==> src/rtl/string_feeder.sv <==
// Byte-buffer streamer: bytes are loaded into a local buffer while idle and then
// presented to a matcher one per cycle. The first PAT_LEN bytes are flagged as
// pattern bytes (EN); the rest are flagged as search bytes (EN_A). HOLD stalls
// the stream.
module string_feeder #(
  parameter int DEPTH = 32,
  parameter int AW    = 5
) (
  input  logic          CLK,
  input  logic          RST,
  input  logic          WR_EN,
  input  logic [AW-1:0] WR_ADDR,
  input  logic [7:0]    WR_DATA,
  input  logic          START,
  input  logic [AW:0]   LEN,
  input  logic [AW:0]   PAT_LEN,
  input  logic          HOLD,
  output logic          EN,
  output logic          EN_A,
  output logic [7:0]    STRING,
  output logic          BUSY,
  output logic          DONE
);

  typedef enum logic [1:0] {
    IDLE,
    SEND,
    FIN
  } state_t;

  localparam logic [AW:0] PTR_ONE = (AW+1)'(1);

  state_t      state, state_d;
  logic [7:0]  buffer [DEPTH];
  logic [AW:0] ptr, ptr_d;
  logic [AW:0] len_q, len_d;
  logic [AW:0] pat_q, pat_d;
  logic [7:0]  string_d;
  logic        en_d, en_a_d, busy_d, done_d;
  logic        pat_byte;

  // Buffer writes are accepted only while idle; reset blocks the write but never clears contents.
  always_ff @(posedge CLK) begin
    if (RST && state == IDLE && WR_EN) begin
      buffer[WR_ADDR] <= WR_DATA;
    end
  end

  // Next-state and next-output logic for the streaming FSM.
  always_comb begin
    state_d  = state;
    ptr_d    = ptr;
    len_d    = len_q;
    pat_d    = pat_q;
    string_d = STRING;
    en_d     = EN;
    en_a_d   = EN_A;
    busy_d   = BUSY;
    done_d   = 1'b0;
    pat_byte = (ptr < pat_q);
    unique case (state)
      IDLE: begin
        if (START && LEN != '0) begin
          len_d   = LEN;
          pat_d   = PAT_LEN;
          ptr_d   = '0;
          busy_d  = 1'b1;
          state_d = SEND;
        end
      end
      SEND: begin
        if (HOLD) begin
          en_d   = 1'b0;
          en_a_d = 1'b0;
        end else begin
          string_d = buffer[ptr[AW-1:0]];
          en_d     = pat_byte;
          en_a_d   = ~pat_byte;
          ptr_d    = ptr + PTR_ONE;
          if (ptr == len_q - PTR_ONE) begin
            state_d = FIN;
          end
        end
      end
      FIN: begin
        en_d    = 1'b0;
        en_a_d  = 1'b0;
        busy_d  = 1'b0;
        done_d  = 1'b1;
        state_d = IDLE;
      end
      default: begin
        state_d = IDLE;
      end
    endcase
  end

  // State and output registers with synchronous active-low reset.
  always_ff @(posedge CLK) begin
    if (!RST) begin
      state  <= IDLE;
      ptr    <= '0;
      len_q  <= '0;
      pat_q  <= '0;
      STRING <= '0;
      EN     <= 1'b0;
      EN_A   <= 1'b0;
      BUSY   <= 1'b0;
      DONE   <= 1'b0;
    end else begin
      state  <= state_d;
      ptr    <= ptr_d;
      len_q  <= len_d;
      pat_q  <= pat_d;
      STRING <= string_d;
      EN     <= en_d;
      EN_A   <= en_a_d;
      BUSY   <= busy_d;
      DONE   <= done_d;
    end
  end

endmodule

==> config.mk <==
export PLATFORM = ihp-sg13g2
export DESIGN_NAME = string_feeder
export DESIGN_NICKNAME = d
export VERILOG_FILES = /design/src/rtl/string_feeder.sv
export SDC_FILE = /design/constraint.sdc
export NUM_CORES = 1
export LEC_CHECK = 0
export BUFFER_PORTS_ARGS = -buffer_cell sg13g2_buf_2
export CAP_MARGIN = 20
export CORE_ASPECT_RATIO = 0.75
export CORE_UTILIZATION = 55
export CTS_CLUSTER_SIZE = 4
export DETAILED_ROUTE_END_ITERATION = 7
export GPL_TIMING_DRIVEN = 1
export HOLD_SLACK_MARGIN = 0.15
export PLACE_DENSITY_LB_ADDON = 0.3
export SKIP_CTS_REPAIR_TIMING = 1
export SLEW_MARGIN = 20
export SYNTH_ARGS = -nofsm -noshare
export SYNTH_HDL_FRONTEND = slang
export SYNTH_SLANG_ARGS = --single-unit
==> constraint.sdc <==
create_clock -name CLK -period 2.1 [get_ports CLK]
set_clock_uncertainty 0.1 [all_clocks]
set_input_delay 0.105 -clock CLK [delete_from_list [all_inputs] [get_ports CLK]]
set_output_delay 0.105 -clock CLK [all_outputs]
set_load 0.1 [all_outputs]
# Word level (Yosys, flattened, before mapping)
# Memories as Yosys holds them, arrays and structs flattened. A register that Yosys moved wholly into a read port is not among the register bits.
# Index checks and enable logic that the tools add are counted.
# Widths: inputs -> output; s select.
# classes
n_addsub	2
mul	0
n_div	0
magnitude_cmp	1
n_eq_ne	6
shift	0
mux	16
bitwise	2
reduce_logical	14
# op_table
op	n
$mux 6	2
$pmux 6 s2	1
$add 6x1->6 const B	1
$eq 6x6->1	1
$lt 6x6->1	1
$mux 1	6
$mux 2	3
$pmux 1 s2	3
$reduce_and 2->1	3
$reduce_and 3->1	2
$reduce_bool 2->1	3
$reduce_bool 6->1	1
$sub 6x1->6 const B	1
$ne 2x2->1 const B	2
$pmux 2 s2	1
$logic_and 1x1->1	3
$eq 2x1->1 const B	1
$eq 2x2->1 const B	1
$logic_not 2->1	1
$ne 2x1->1 const B	1
$not 1->1	2
$logic_not 1->1	1
# word_totals
reg_bits	24
latch_bits	0
ram_bits	256
mem_bits_ro	0
input_bits	30
word_cells	50
mem_count	1
# memory_table
name	depth	width	rd	rd_clocked_by_memory_dff	wr	line_no	text
buffer	32	8	1	1	1	34	logic [7:0] buffer [DEPTH];

# Logic depth before layout (Yosys ltp)
# Gate-level depths: netlist of run 1.
# depth
depth_word	5
mapped_depth	8
depth_no_buf	5

# Least setup slack after synthesis of run 1
# No wires, ideal clock.
# synth_timing
path_kind	register -> register
startpoint	register state[0]
endpoint	memory buffer[3][0]
setup_ps	122
t_arrival_ps	1091
required_time_ps	1878
setup_slack_ps	787
path_stages_with_launch	9
n_path_buf	3
cell_sequence	dfrbpq_1 > buf_16 > nor2_2 > nand4_1 > or2_1 > buf_8 > nor2b_1 > buf_8 > mux2_1
# synth_between
elab_chain_cells	5
# synth_rtl
element	line_no	text
from (decl)	33	state_t state, state_d;
from (signal assigned)	111	state <= state_d;
$logic_not 2->1	44	if (RST && state == IDLE && WR_EN) begin
$logic_and 1x1->1 (2 in a row)	44	
$mux 1	44	
$mux 1 (not written as such)	45	buffer[WR_ADDR] <= WR_DATA;
to (decl)	34	
# Every way passes these cells.

# Final worst setup path of run 1
# layout_timing
startpoint	register ptr[1]
endpoint	register state[1]
# layout_between
elab_chain_cells	3
# layout_rtl
element	line_no	text
from (decl)	35	logic [AW:0] ptr, ptr_d;
from (signal assigned)	112	ptr <= ptr_d;
$eq 6x6->1	80	if (ptr == len_q - PTR_ONE) begin
$ne 2x2->1 (no source line)	-	
$reduce_and 3->1 (no source line)	-	
# Every way passes these cells.
# A chain may end at the register's enable or synchronous reset.

==> out/qor.csv, run 1 <==
stage,metric,value,unit
outcome,status,"complete, but fails checks",
outcome,violations,max-fanout violations,
hold_path,hold_depth,5,
layout,drive_gt1_share,11.01,%
synthesis,synth_ff_type,dfrbpq_1,
sta,drv_slew,0,
worst_setup_path,worst-setup-path-type,reg2reg,
layout,multi_input_area,9763,sq um
clock_tree,cts_buffers,89,
die,num_tap_cells,0,
pwr,internal-power,15.49,mW
synthesis,synthTopCellsByArea,"dfrbpq_1 (56%), mux2_1 (20%), mux4_1 (10%), buf_1 (1.4%), buf_2 (1.2%)",
die,die_h,220.4,um
sta,hold_violations,0,
worst_setup_path,cp-start-kind,register,
layout,areaGrowthSynthToFinish,28.44,%
worst_setup_path,cp_max_fo,8,
worst_setup_path,r2r_setup_slack,0.07,ns
sta,final.setup.tns,0,ns
synthesis,post_synth.cell_area_avg,25.33,sq um
clock_tree,root_buffer,buf_8,
place,place.gp.congestion,0.4883,
flow_run,drv_cap,0,
detailed_routing,drt-initial-drc-count,319,
synthesis,netlist.top_cell.by_area,dfrbpq_1,
place,hpwl,33.33,mm
pwr,comb_power_share,5.7,%
detailed_routing,final_antenna_net_count,0,
layout,final_nets,1486,
pwr,seqPwrFrac,45.9,%
detailed_routing,first_pass_iters,4,
worst_setup_path,r2r_cells,7,
layout,diodes,0,
layout,regArea,14110,sq um
die,fp.dieW,282.2,um
sta,finalCritPeriodShare,96.62,%
worst_setup_path,required,2.27,ns
global_routing,grt_overflow,0,
pwr,ir_drop,22410,uV
sta,worst_pin_slew,0.5065,ns
die,io-pin-count,42,
pwr,p_leak,1073,nW
synthesis,synthCells,995,
worst_setup_path,setup.worst_path.end_class,register,
detailed_routing,post_drt_wl_per_cell,32.95,um
detailed_routing,viasPerCell,6.054,
pwr,powerDensity,571.0,nW/um^2
sta,slew_headroom,79.80,%
global_routing,grt_pass1_wl,71.20,mm
detailed_routing,routed_wl,48.18,mm
pwr,switchingPower,2.987,mW
sta,finalHoldWorstSlack,0.1676,ns
clock_tree,path_clk_slew,0.02,ns
pwr,pwr-share-clk,48.4,%
sta,setup_viol,0,
sta,rsz0062_at_grt,false,
die,fp-row-count,48,
synthesis,yosysWarnings,1,
sta,min_period,2.029,ns
hold_path,hold_path_class,in2reg,
synthesis,seq_area_frac_synth,55.99,%
global_routing,grt_max_degree,17,
worst_setup_path,r2r_start,ptr[1]$_SDFFE_PN0P_,
synthesis,synthDistinctLibCells,36,
layout,num-fill-cells,1710,
detailed_routing,vias,8851,
worst_setup_path,crit_arrival,2.20,ns
layout,final_core_util,72.30,%
die,start_util,56.29,%
synthesis,synth-seq-cells,288,
clock_tree,cts_htree_levels,4,
pwr,switching_share,16.16,%
hold_path,holdPathEnd,buffer[21][5]$_DFFE_PP_,
place,io_buffers,41,
clock_tree,cts_tree,built,
synthesis,synth_top_area_share,55.99,%
global_routing,grt_pass1_vias,9542,
detailed_routing,drc,0,
global_routing,antenna_found_initial,0,
die,core_area,44760,sq um
synthesis,synth.cell_area,25200,sq um
sta,max_freq,492.8,MHz
clock_tree,clockBufferDepth,3,
die,dieArea,62180,sq um
clock_tree,clkLatencyLatePin,0.39,ns
global_routing,grt_usage,10.10,%
sta,drv_fanout,1,
worst_setup_path,worstReg2RegEnd,state[1]$_SDFFE_PN0P_,
hold_path,min-delay-start,WR_EN,
clock_tree,clock_sinks,288,
[synth_stat cells, types with 9 or more instances]
cell / count
dfrbpq_1: 288
buf_4: 14
nor4_1: 12
nand3_1: 9
nand2b_1: 11
o21ai_1: 34
nor3_1: 31
buf_2: 34
nand2_1: 38
nor2b_1: 10
inv_1: 24
nor2_1: 25
mux2_1: 278
buf_1: 47
buf_8: 12
mux4_1: 69
[cell usage in the layout (no fill, tap or decap), drive strengths merged]
| master | synthesis | final |
|---|---|---|
| nand3b | 3 | 3 |
| a21oi | 7 | 7 |
| nand2b | 12 | 12 |
| nand2 | 38 | 38 |
| a22oi | 2 | 2 |
| or2 | 5 | 5 |
| and2 | 8 | 8 |
| nor4 | 13 | 13 |
| nand4 | 8 | 8 |
| nor2 | 31 | 31 |
| nor3 | 31 | 31 |
| inv | 25 | 25 |
| a221oi | 2 | 2 |
| xor2 | 2 | 2 |
| and4 | 2 | 2 |
| o21ai | 34 | 34 |
| and3 | 5 | 5 |
| mux4 | 69 | 69 |
| xnor2 | 1 | 1 |
| buf | 108 | 248 |
| mux2 | 278 | 278 |
| dfrbpq | 288 | 288 |
| nand3 | 9 | 9 |
| a21o | 2 | 2 |
| or4 | 1 | 1 |
| nor2b | 10 | 10 |
| dlygate4sd3 | 0 | 40 |
| tiehi | 1 | 288 |
[worst max-delay path: stages, from the launching register on]
cell and delay, ns:
dfrbpq_1 0.38, buf_1 0.18, xor2_1 0.11, nor2_1 0.12, a22oi_1 0.10, nor4_1 0.32
and4_1 0.23, dlygate4sd3_1 0.37
[cells by family after synthesis]
logic type,count (synthesis),synth area share [%]
compound gates,47,1.800
xor+xnor,3,0.1728
buf+inv,133,5.235
flops,288,55.99
mux,347,30.45
other cells,1,0.02880
simple gates,176,6.322
[power groups by stage]
| stage | registers (mW) | clock network (mW) | logic [mW] |
|---|---|---|---|
| 5_1_grt | 8.52 | 9.21 | 1.14 |
| 6_report | 8.48 | 8.95 | 1.06 |
| 3_3_place_gp | 8.51 | 0 | 0.959 |
| 3_5_place_dp | 8.52 | 0 | 0.979 |
| 4_1_cts | 8.48 | 8.97 | 0.996 |
| 2_1_floorplan | 8.47 | 0 | 0.771 |
[registers in the layout, summed over array words and instances, names as in the netlist]
name and count:
buffer 256, EN_A 1, EN 1, STRING 8
ptr 6, DONE 1, len_q 6, pat_q 6
BUSY 1, state 2
[through the flow]
step / area, sq um / worst slack (ns) / instances / power (mW)
CTS: 31710 / 0.3348 / 1422 / 18.45
global placement: 27330 / 0.3891 / 1325 / 9.467
global route: 32370 / 0.03524 / 1462 / 18.87
finish: 32370 / 0.07093 / 1462 / 18.48
floorplan: 27280 / 0.7865 / 1282 / 9.239
detailed placement: 27330 / 0.3682 / 1325 / 9.503
[how the worst max path moves through the flow]
stage                                from                      to  cells past startpoint
global route          ptr[1]$_SDFFE_PN0P_   state[1]$_SDFFE_PN0P_                      7
detailed placement  state[0]$_SDFFE_PN0P_  buffer[4][0]$_DFFE_PP_                      5
CTS                 state[0]$_SDFFE_PN0P_  buffer[4][1]$_DFFE_PP_                      5
finish                ptr[1]$_SDFFE_PN0P_   state[1]$_SDFFE_PN0P_                      7
global placement    state[1]$_SDFFE_PN0P_  buffer[3][7]$_DFFE_PP_                      6
floorplan           state[0]$_SDFFE_PN0P_  buffer[3][0]$_DFFE_PP_                      8
[layout make-up]
type / count / share of cell area (%)
multi-input cells: 573 / 30.17
flip-flops and latches: 288 / 43.59
clock buffers: 97 / 13.53
repair buffers: 191 / 5.830
tie cells: 288 / 6.458
inverters: 25 / 0.4261
[metal layers]
| metal | global-route usage [%] | wire (um) | up-vias |
|---|---|---|---|
| Metal1 | - | - | 4535 |
| Metal2 | 23.12 | 23690 | 4163 |
| Metal3 | 17.80 | 23250 | 151 |
| Metal4 | 0 | 1241 | 2 |
| Metal5 | 0 | 2 | - |
Note: power is estimated with default switching activity, not from simulation.
==> inputs of run 2 (changes only) <==
--- a/config.mk
+++ b/config.mk
@@ -8,7 +8,7 @@
 export BUFFER_PORTS_ARGS = -buffer_cell sg13g2_buf_2
 export CAP_MARGIN = 20
 export CORE_ASPECT_RATIO = 0.75
-export CORE_UTILIZATION = 55
+export CORE_UTILIZATION = 45
 export CTS_CLUSTER_SIZE = 4
 export DETAILED_ROUTE_END_ITERATION = 7
 export GPL_TIMING_DRIVEN = 1
==> run 2 against run 1 <==
Combinational power is essentially flat. Hold slack is essentially flat. The flow still finishes with violations (max-fanout violations). First-iteration DRC count grew 13%. Non-clock buffer count shrank 4. Final cell count shrank 0.27%. Global-route usage shrank 1.5 points. Sequential power is essentially flat. Largest cell class unchanged. Fmax grew 3.0%. Worst setup slack gained 0.059 ns. Critical path depth grew 2.
==> out/qor.csv, run 2 (synthesis gave the netlist of run 1 again) <==
stage,metric,value,unit
worst_setup_path,slowest_delay,0.39,ns
die,io-pin-count,42,
worst_setup_path,cp-start-kind,register,
die,die_h,239.9,um
clock_tree,clock_sinks,288,
global_routing,grt_max_degree,17,
worst_setup_path,cp_slowest_cell,dlygate4sd3_1,
worst_setup_path,path_delay_family,buffers and inverters,
die,num_tap_cells,0,
layout,regMostFlops,buffer,
place,hpwl,34.64,mm
pwr,p_leak,1667,nW
sta,hold_violations,0,
detailed_routing,post_drt_wl_per_cell,33.31,um
layout,final_cell_mix,"dfrbpq_1 (288), tiehi (288), mux2_1 (278), buf_1 (97), buf_16 (96)",
detailed_routing,final_antenna_net_count,0,
layout,largest_reg_flops,256,
outcome,status,"complete, but fails checks",
layout,finish.instance_area,32260,sq um
place,placed_area,27360,sq um
clock_tree,path_clk_slew,0.02,ns
clock_tree,cts_htree_levels,4,
flow_run,drv_cap,0,
place,place.gp.congestion,0.4659,
sta,drv_slew,0,
layout,final_nets,1482,
outcome,violations,max-fanout violations,
worst_setup_path,critical_path_buf_inv_count,4,
sta,rsz0062_at_grt,false,
sta,worst_pin_slew,0.4604,ns
sta,drv_fanout,1,
layout,reg.largest.list,"buffer (256), STRING (8)",
die,fp-row-count,53,
layout,drive_gt1_share,11.32,%
global_routing,grt_pass1_wl,72.03,mm
clock_tree,cts_buffers,89,
clock_tree,clkLatencyLatePin,0.40,ns
global_routing,grt_overflow,0,
die,dieArea,73960,sq um
detailed_routing,drt-initial-drc-count,359,
sta,setup_viol,0,
pwr,powerDensity,572.9,nW/um^2
clock_tree,root_buffer,buf_8,
pwr,ir_drop,11910,uV
worst_setup_path,r2r_setup_slack,0.13,ns
place,io_buffers,41,
worst_setup_path,cp_max_fo,8,
worst_setup_path,crit_arrival,2.15,ns
sta,max_freq,507.7,MHz
layout,diodes,0,
worst_setup_path,setup.worst_path.end_class,register,
sta,final.setup.tns,0,ns
worst_setup_path,crit_chain,"buf_8, buf_1, buf_2, xor2_1, nor2_1, a22oi_1, nor4_1, o21ai_1, dlygate4sd3_1",
global_routing,grt_usage,8.576,%
die,fp.dieW,308.2,um
clock_tree,clockBufferDepth,3,
global_routing,antenna_found_initial,0,
hold_path,hold_path_class,in2reg,
sta,slew_headroom,81.64,%
global_routing,grt_pass1_vias,9413,
layout,areaGrowthSynthToFinish,28.03,%
die,core_area,54620,sq um
sta,finalCritPeriodShare,93.80,%
detailed_routing,drc,0,
die,start_util,46.13,%
detailed_routing,first_pass_iters,4,
clock_tree,cts_tree,built,
sta,min_period,1.970,ns
detailed_routing,vias,8622,
detailed_routing,routed_wl,48.56,mm
worst_setup_path,worst-setup-path-type,reg2reg,
worst_setup_path,required,2.28,ns
detailed_routing,viasPerCell,5.914,
-- run 2: cell count changes in the layout (fill, tap and decap cells not counted) --
cell	previous run	this run
dlygate4sd3_1	40	32
buf_2	50	54
buf_4	2	3
buf_8	3	2
-- run 2: area by class of cell --
cell class	instances	area (sq um)
tie cells	288	2090
multi-input cells	573	9763
fillers	2592	22360
inverters	25	137.9
clock buffers	97	4378
flip-flops and latches	288	14110
repair buffers	187	1784
-- run 2: worst paths after layout --
| kind | startpoint | to | cells past startpoint |
|---|---|---|---|
| setup / recovery | ptr[1]$_SDFFE_PN0P_ | state[0]$_SDFFE_PN0P_ | 9 |
| hold / removal | WR_ADDR[3] | buffer[7][3]$_DFFE_PP_ | 5 |
| setup reg to reg | ptr[1]$_SDFFE_PN0P_ | state[0]$_SDFFE_PN0P_ | 9 |
| hold reg to reg | pat_q[0]$_SDFFE_PN0P_ | pat_q[0]$_SDFFE_PN0P_ | 2 |
-- run 2: where the power goes --
part / switching [mW] / internal (mW)
clock network: 2.32 / 6.64
registers: 0.219 / 8.25
logic: 0.449 / 0.598
-- run 2: layer usage --
layer / vias up / GRT usage, % / wire, um
Metal3: 114 / 16.38 / 25140
Metal1: 4531 / - / -
Metal2: 3977 / 17.91 / 22700
Metal5: - / 0 / 0
Metal4: 0 / 0.04567 / 720
-- run 2: worst min-delay path: cells and delay by family --
kind	cells	cell delay, ns
buffers and inverters	1	0.10
multiplexers	1	0.12
AND/OR/NAND/NOR	3	0.27
-- run 2: metrics by stage --
| stage | worst slack, ns | power (mW) | instances | utilization [%] | hold slack, ns |
|---|---|---|---|---|---|
| 5_1_grt | 0.02348 | 18.90 | 1458 | 59.07 | 0.1631 |
| 3_5_place_dp | 0.3535 | 9.512 | 1329 | 50.09 | 0.1759 |
| 3_3_place_gp | 0.3478 | 9.485 | 1329 | 50.09 | 0.1759 |
| 2_1_floorplan | 0.7865 | 9.239 | 1282 | - | 0.1151 |
| 6_report | 0.1301 | 18.48 | 1458 | 59.07 | 0.1673 |
| 4_1_cts | 0.3262 | 18.47 | 1426 | 58.11 | -0.2546 |
==> inputs of run 3 (changes only) <==
--- a/config.mk
+++ b/config.mk
@@ -12,7 +12,7 @@
 export CTS_CLUSTER_SIZE = 4
 export DETAILED_ROUTE_END_ITERATION = 7
 export GPL_TIMING_DRIVEN = 1
-export HOLD_SLACK_MARGIN = 0.15
+export HOLD_SLACK_MARGIN = 0.12
 export PLACE_DENSITY_LB_ADDON = 0.3
 export SKIP_CTS_REPAIR_TIMING = 1
 export SLEW_MARGIN = 20
==> constraint.sdc (replaced) <==
create_clock -name CLK -period 2 [get_ports CLK]
set_clock_uncertainty 0.1 [all_clocks]
set_input_delay 0.1 -clock CLK [delete_from_list [all_inputs] [get_ports CLK]]
set_output_delay 0.1 -clock CLK [all_outputs]
set_load 0.1 [all_outputs]
==> run 3 against run 2 <==
The flow still finishes with violations (max-fanout violations). Hold slack worse by 0.0082 ns. Register-to-register slack better by 0.08 ns. Global-route usage fell by 0.12 points. Wire length fell by 1.1%. Power rose by 5.0%. Sequential share of layout area down 0.088 points. Utilization up 0.12 points. Critical endpoint unchanged. Largest cell class unchanged.
==> out/qor.csv, run 3 (synthesis gave the netlist of run 1 again) <==
stage,metric,value,unit
place,place.gp.congestion,0.4592,
worst_setup_path,slowest_delay,0.39,ns
worst_setup_path,required,2.18,ns
die,start_util,46.13,%
sta,hold_violations,0,
layout,areaGrowthSynthToFinish,28.29,%
detailed_routing,first_pass_iters,4,
worst_setup_path,cp-start-kind,register,
detailed_routing,viasPerCell,5.908,
layout,diodes,0,
die,num_tap_cells,0,
pwr,ir_drop,8979,uV
sta,slew_headroom,82.06,%
die,fp-row-count,53,
sta,max_freq,557.6,MHz
place,placed_area,27440,sq um
sta,setup_viol,0,
global_routing,grt_max_degree,17,
detailed_routing,post_drt_wl_per_cell,32.81,um
clock_tree,clock_sinks,288,
worst_setup_path,crit_arrival,1.97,ns
outcome,violations,max-fanout violations,
place,hpwl,34.50,mm
layout,finish.instance_area,32330,sq um
sta,rsz0062_at_grt,false,
layout,regMostFlops,buffer,
flow_run,drv_cap,0,
clock_tree,clkLatencyLatePin,0.40,ns
worst_setup_path,cp_slowest_cell,dlygate4sd3_1,
hold_path,hold_path_class,in2reg,
worst_setup_path,worst-setup-path-type,reg2reg,
die,dieArea,73960,sq um
layout,final_nets,1487,
worst_setup_path,cp_max_fo,6,
layout,reg.largest.list,"buffer (256), STRING (8)",
layout,largest_reg_flops,256,
worst_setup_path,crit_chain,"buf_1, nor2b_1, mux2_1, a21oi_1, nor4_1, o21ai_1, dlygate4sd3_1",
sta,min_period,1.794,ns
detailed_routing,vias,8644,
clock_tree,cts_htree_levels,4,
global_routing,grt_overflow,0,
sta,finalCritPeriodShare,89.68,%
clock_tree,cts_buffers,89,
die,die_h,239.9,um
sta,drv_fanout,1,
place,io_buffers,41,
detailed_routing,drt-initial-drc-count,261,
die,core_area,54620,sq um
worst_setup_path,path_delay_family,buffers and inverters,
worst_setup_path,setup.worst_path.end_class,register,
detailed_routing,drc,0,
sta,final.setup.tns,0,ns
pwr,powerDensity,600.2,nW/um^2
clock_tree,clockBufferDepth,3,
die,fp.dieW,308.2,um
sta,drv_slew,0,
layout,final_cell_count_no_fill,1463,
clock_tree,path_clk_slew,0.02,ns
detailed_routing,final_antenna_net_count,0,
clock_tree,root_buffer,buf_8,
pwr,p_leak,1673,nW
layout,final_cell_mix,"dfrbpq_1 (288), tiehi (288), mux2_1 (278), buf_1 (98), buf_16 (96)",
global_routing,grt_pass1_wl,71.26,mm
global_routing,grt_pass1_vias,9459,
worst_setup_path,critical_path_buf_inv_count,2,
place,dp_cells,1335,
global_routing,grt_usage,8.454,%
die,io-pin-count,42,
clock_tree,cts_tree,built,
sta,worst_pin_slew,0.4499,ns
layout,drive_gt1_share,11.62,%
global_routing,antenna_found_initial,0,
detailed_routing,routed_wl,48.01,mm
outcome,status,"complete, but fails checks",
run 3: changes by cell type in the layout (fill, tap and decap cells not counted), sizes merged:
cell         before  now
buf             252  258
dlygate4sd3      32   31
run 3: through the flow:
stage | hold slack (ns) | power, mW | utilization [%] | worst slack, ns
5_1_grt | 0.1393 | 19.86 | 59.18 | 0.1011
3_3_place_gp | 0.1798 | 9.962 | 50.24 | 0.2923
3_5_place_dp | 0.1821 | 9.988 | 50.24 | 0.2542
4_1_cts | -0.2558 | 19.41 | 58.26 | 0.2276
6_report | 0.1591 | 19.40 | 59.18 | 0.2065
2_1_floorplan | 0.1101 | 9.701 | - | 0.6865
run 3: worst min-delay path: cells and delay by family:
| kind | cells | cell delay, ns |
|---|---|---|
| and+or+nand+nor | 2 | 0.23 |
| buffers and inverters | 2 | 0.17 |
| muxes | 1 | 0.10 |
run 3: final timing paths:
| path | from | endpoint | slack [ns] | depth (start not counted) |
|---|---|---|---|---|
| max | ptr[2]$_SDFFE_PN0P_ | state[0]$_SDFFE_PN0P_ | 0.21 | 7 |
| min | WR_ADDR[1] | buffer[21][5]$_DFFE_PP_ | 0.16 | 5 |
| max reg2reg | ptr[2]$_SDFFE_PN0P_ | state[0]$_SDFFE_PN0P_ | 0.21 | 7 |
| min reg2reg | EN$_SDFFE_PN0P_ | EN$_SDFFE_PN0P_ | 0.20 | 2 |
run 3: report_power, final:
group | internal [mW] | switching (mW)
logic | 0.629 | 0.472
clock network | 6.97 | 2.43
registers | 8.66 | 0.232
run 3: final cells by class:
class / count / area, sq um
fillers: 2557 / 22290
repair buffers: 192 / 1849
clock buffers: 97 / 4378
inverters: 25 / 137.9
flip-flops and latches: 288 / 14110
tie cells: 288 / 2090
multi-input cells: 573 / 9763
run 3: metal layers:
metal   routed length [um]  vias to the layer above  share of wire, %  GRT usage [%]
Metal3               24960                       62                52          16.26
Metal2               22780                     4031                47          17.53
Metal5                   0                        -                 0              0
Metal4                 261                        0              0.54        0.01713
Metal1                   -                     4551                 -              -
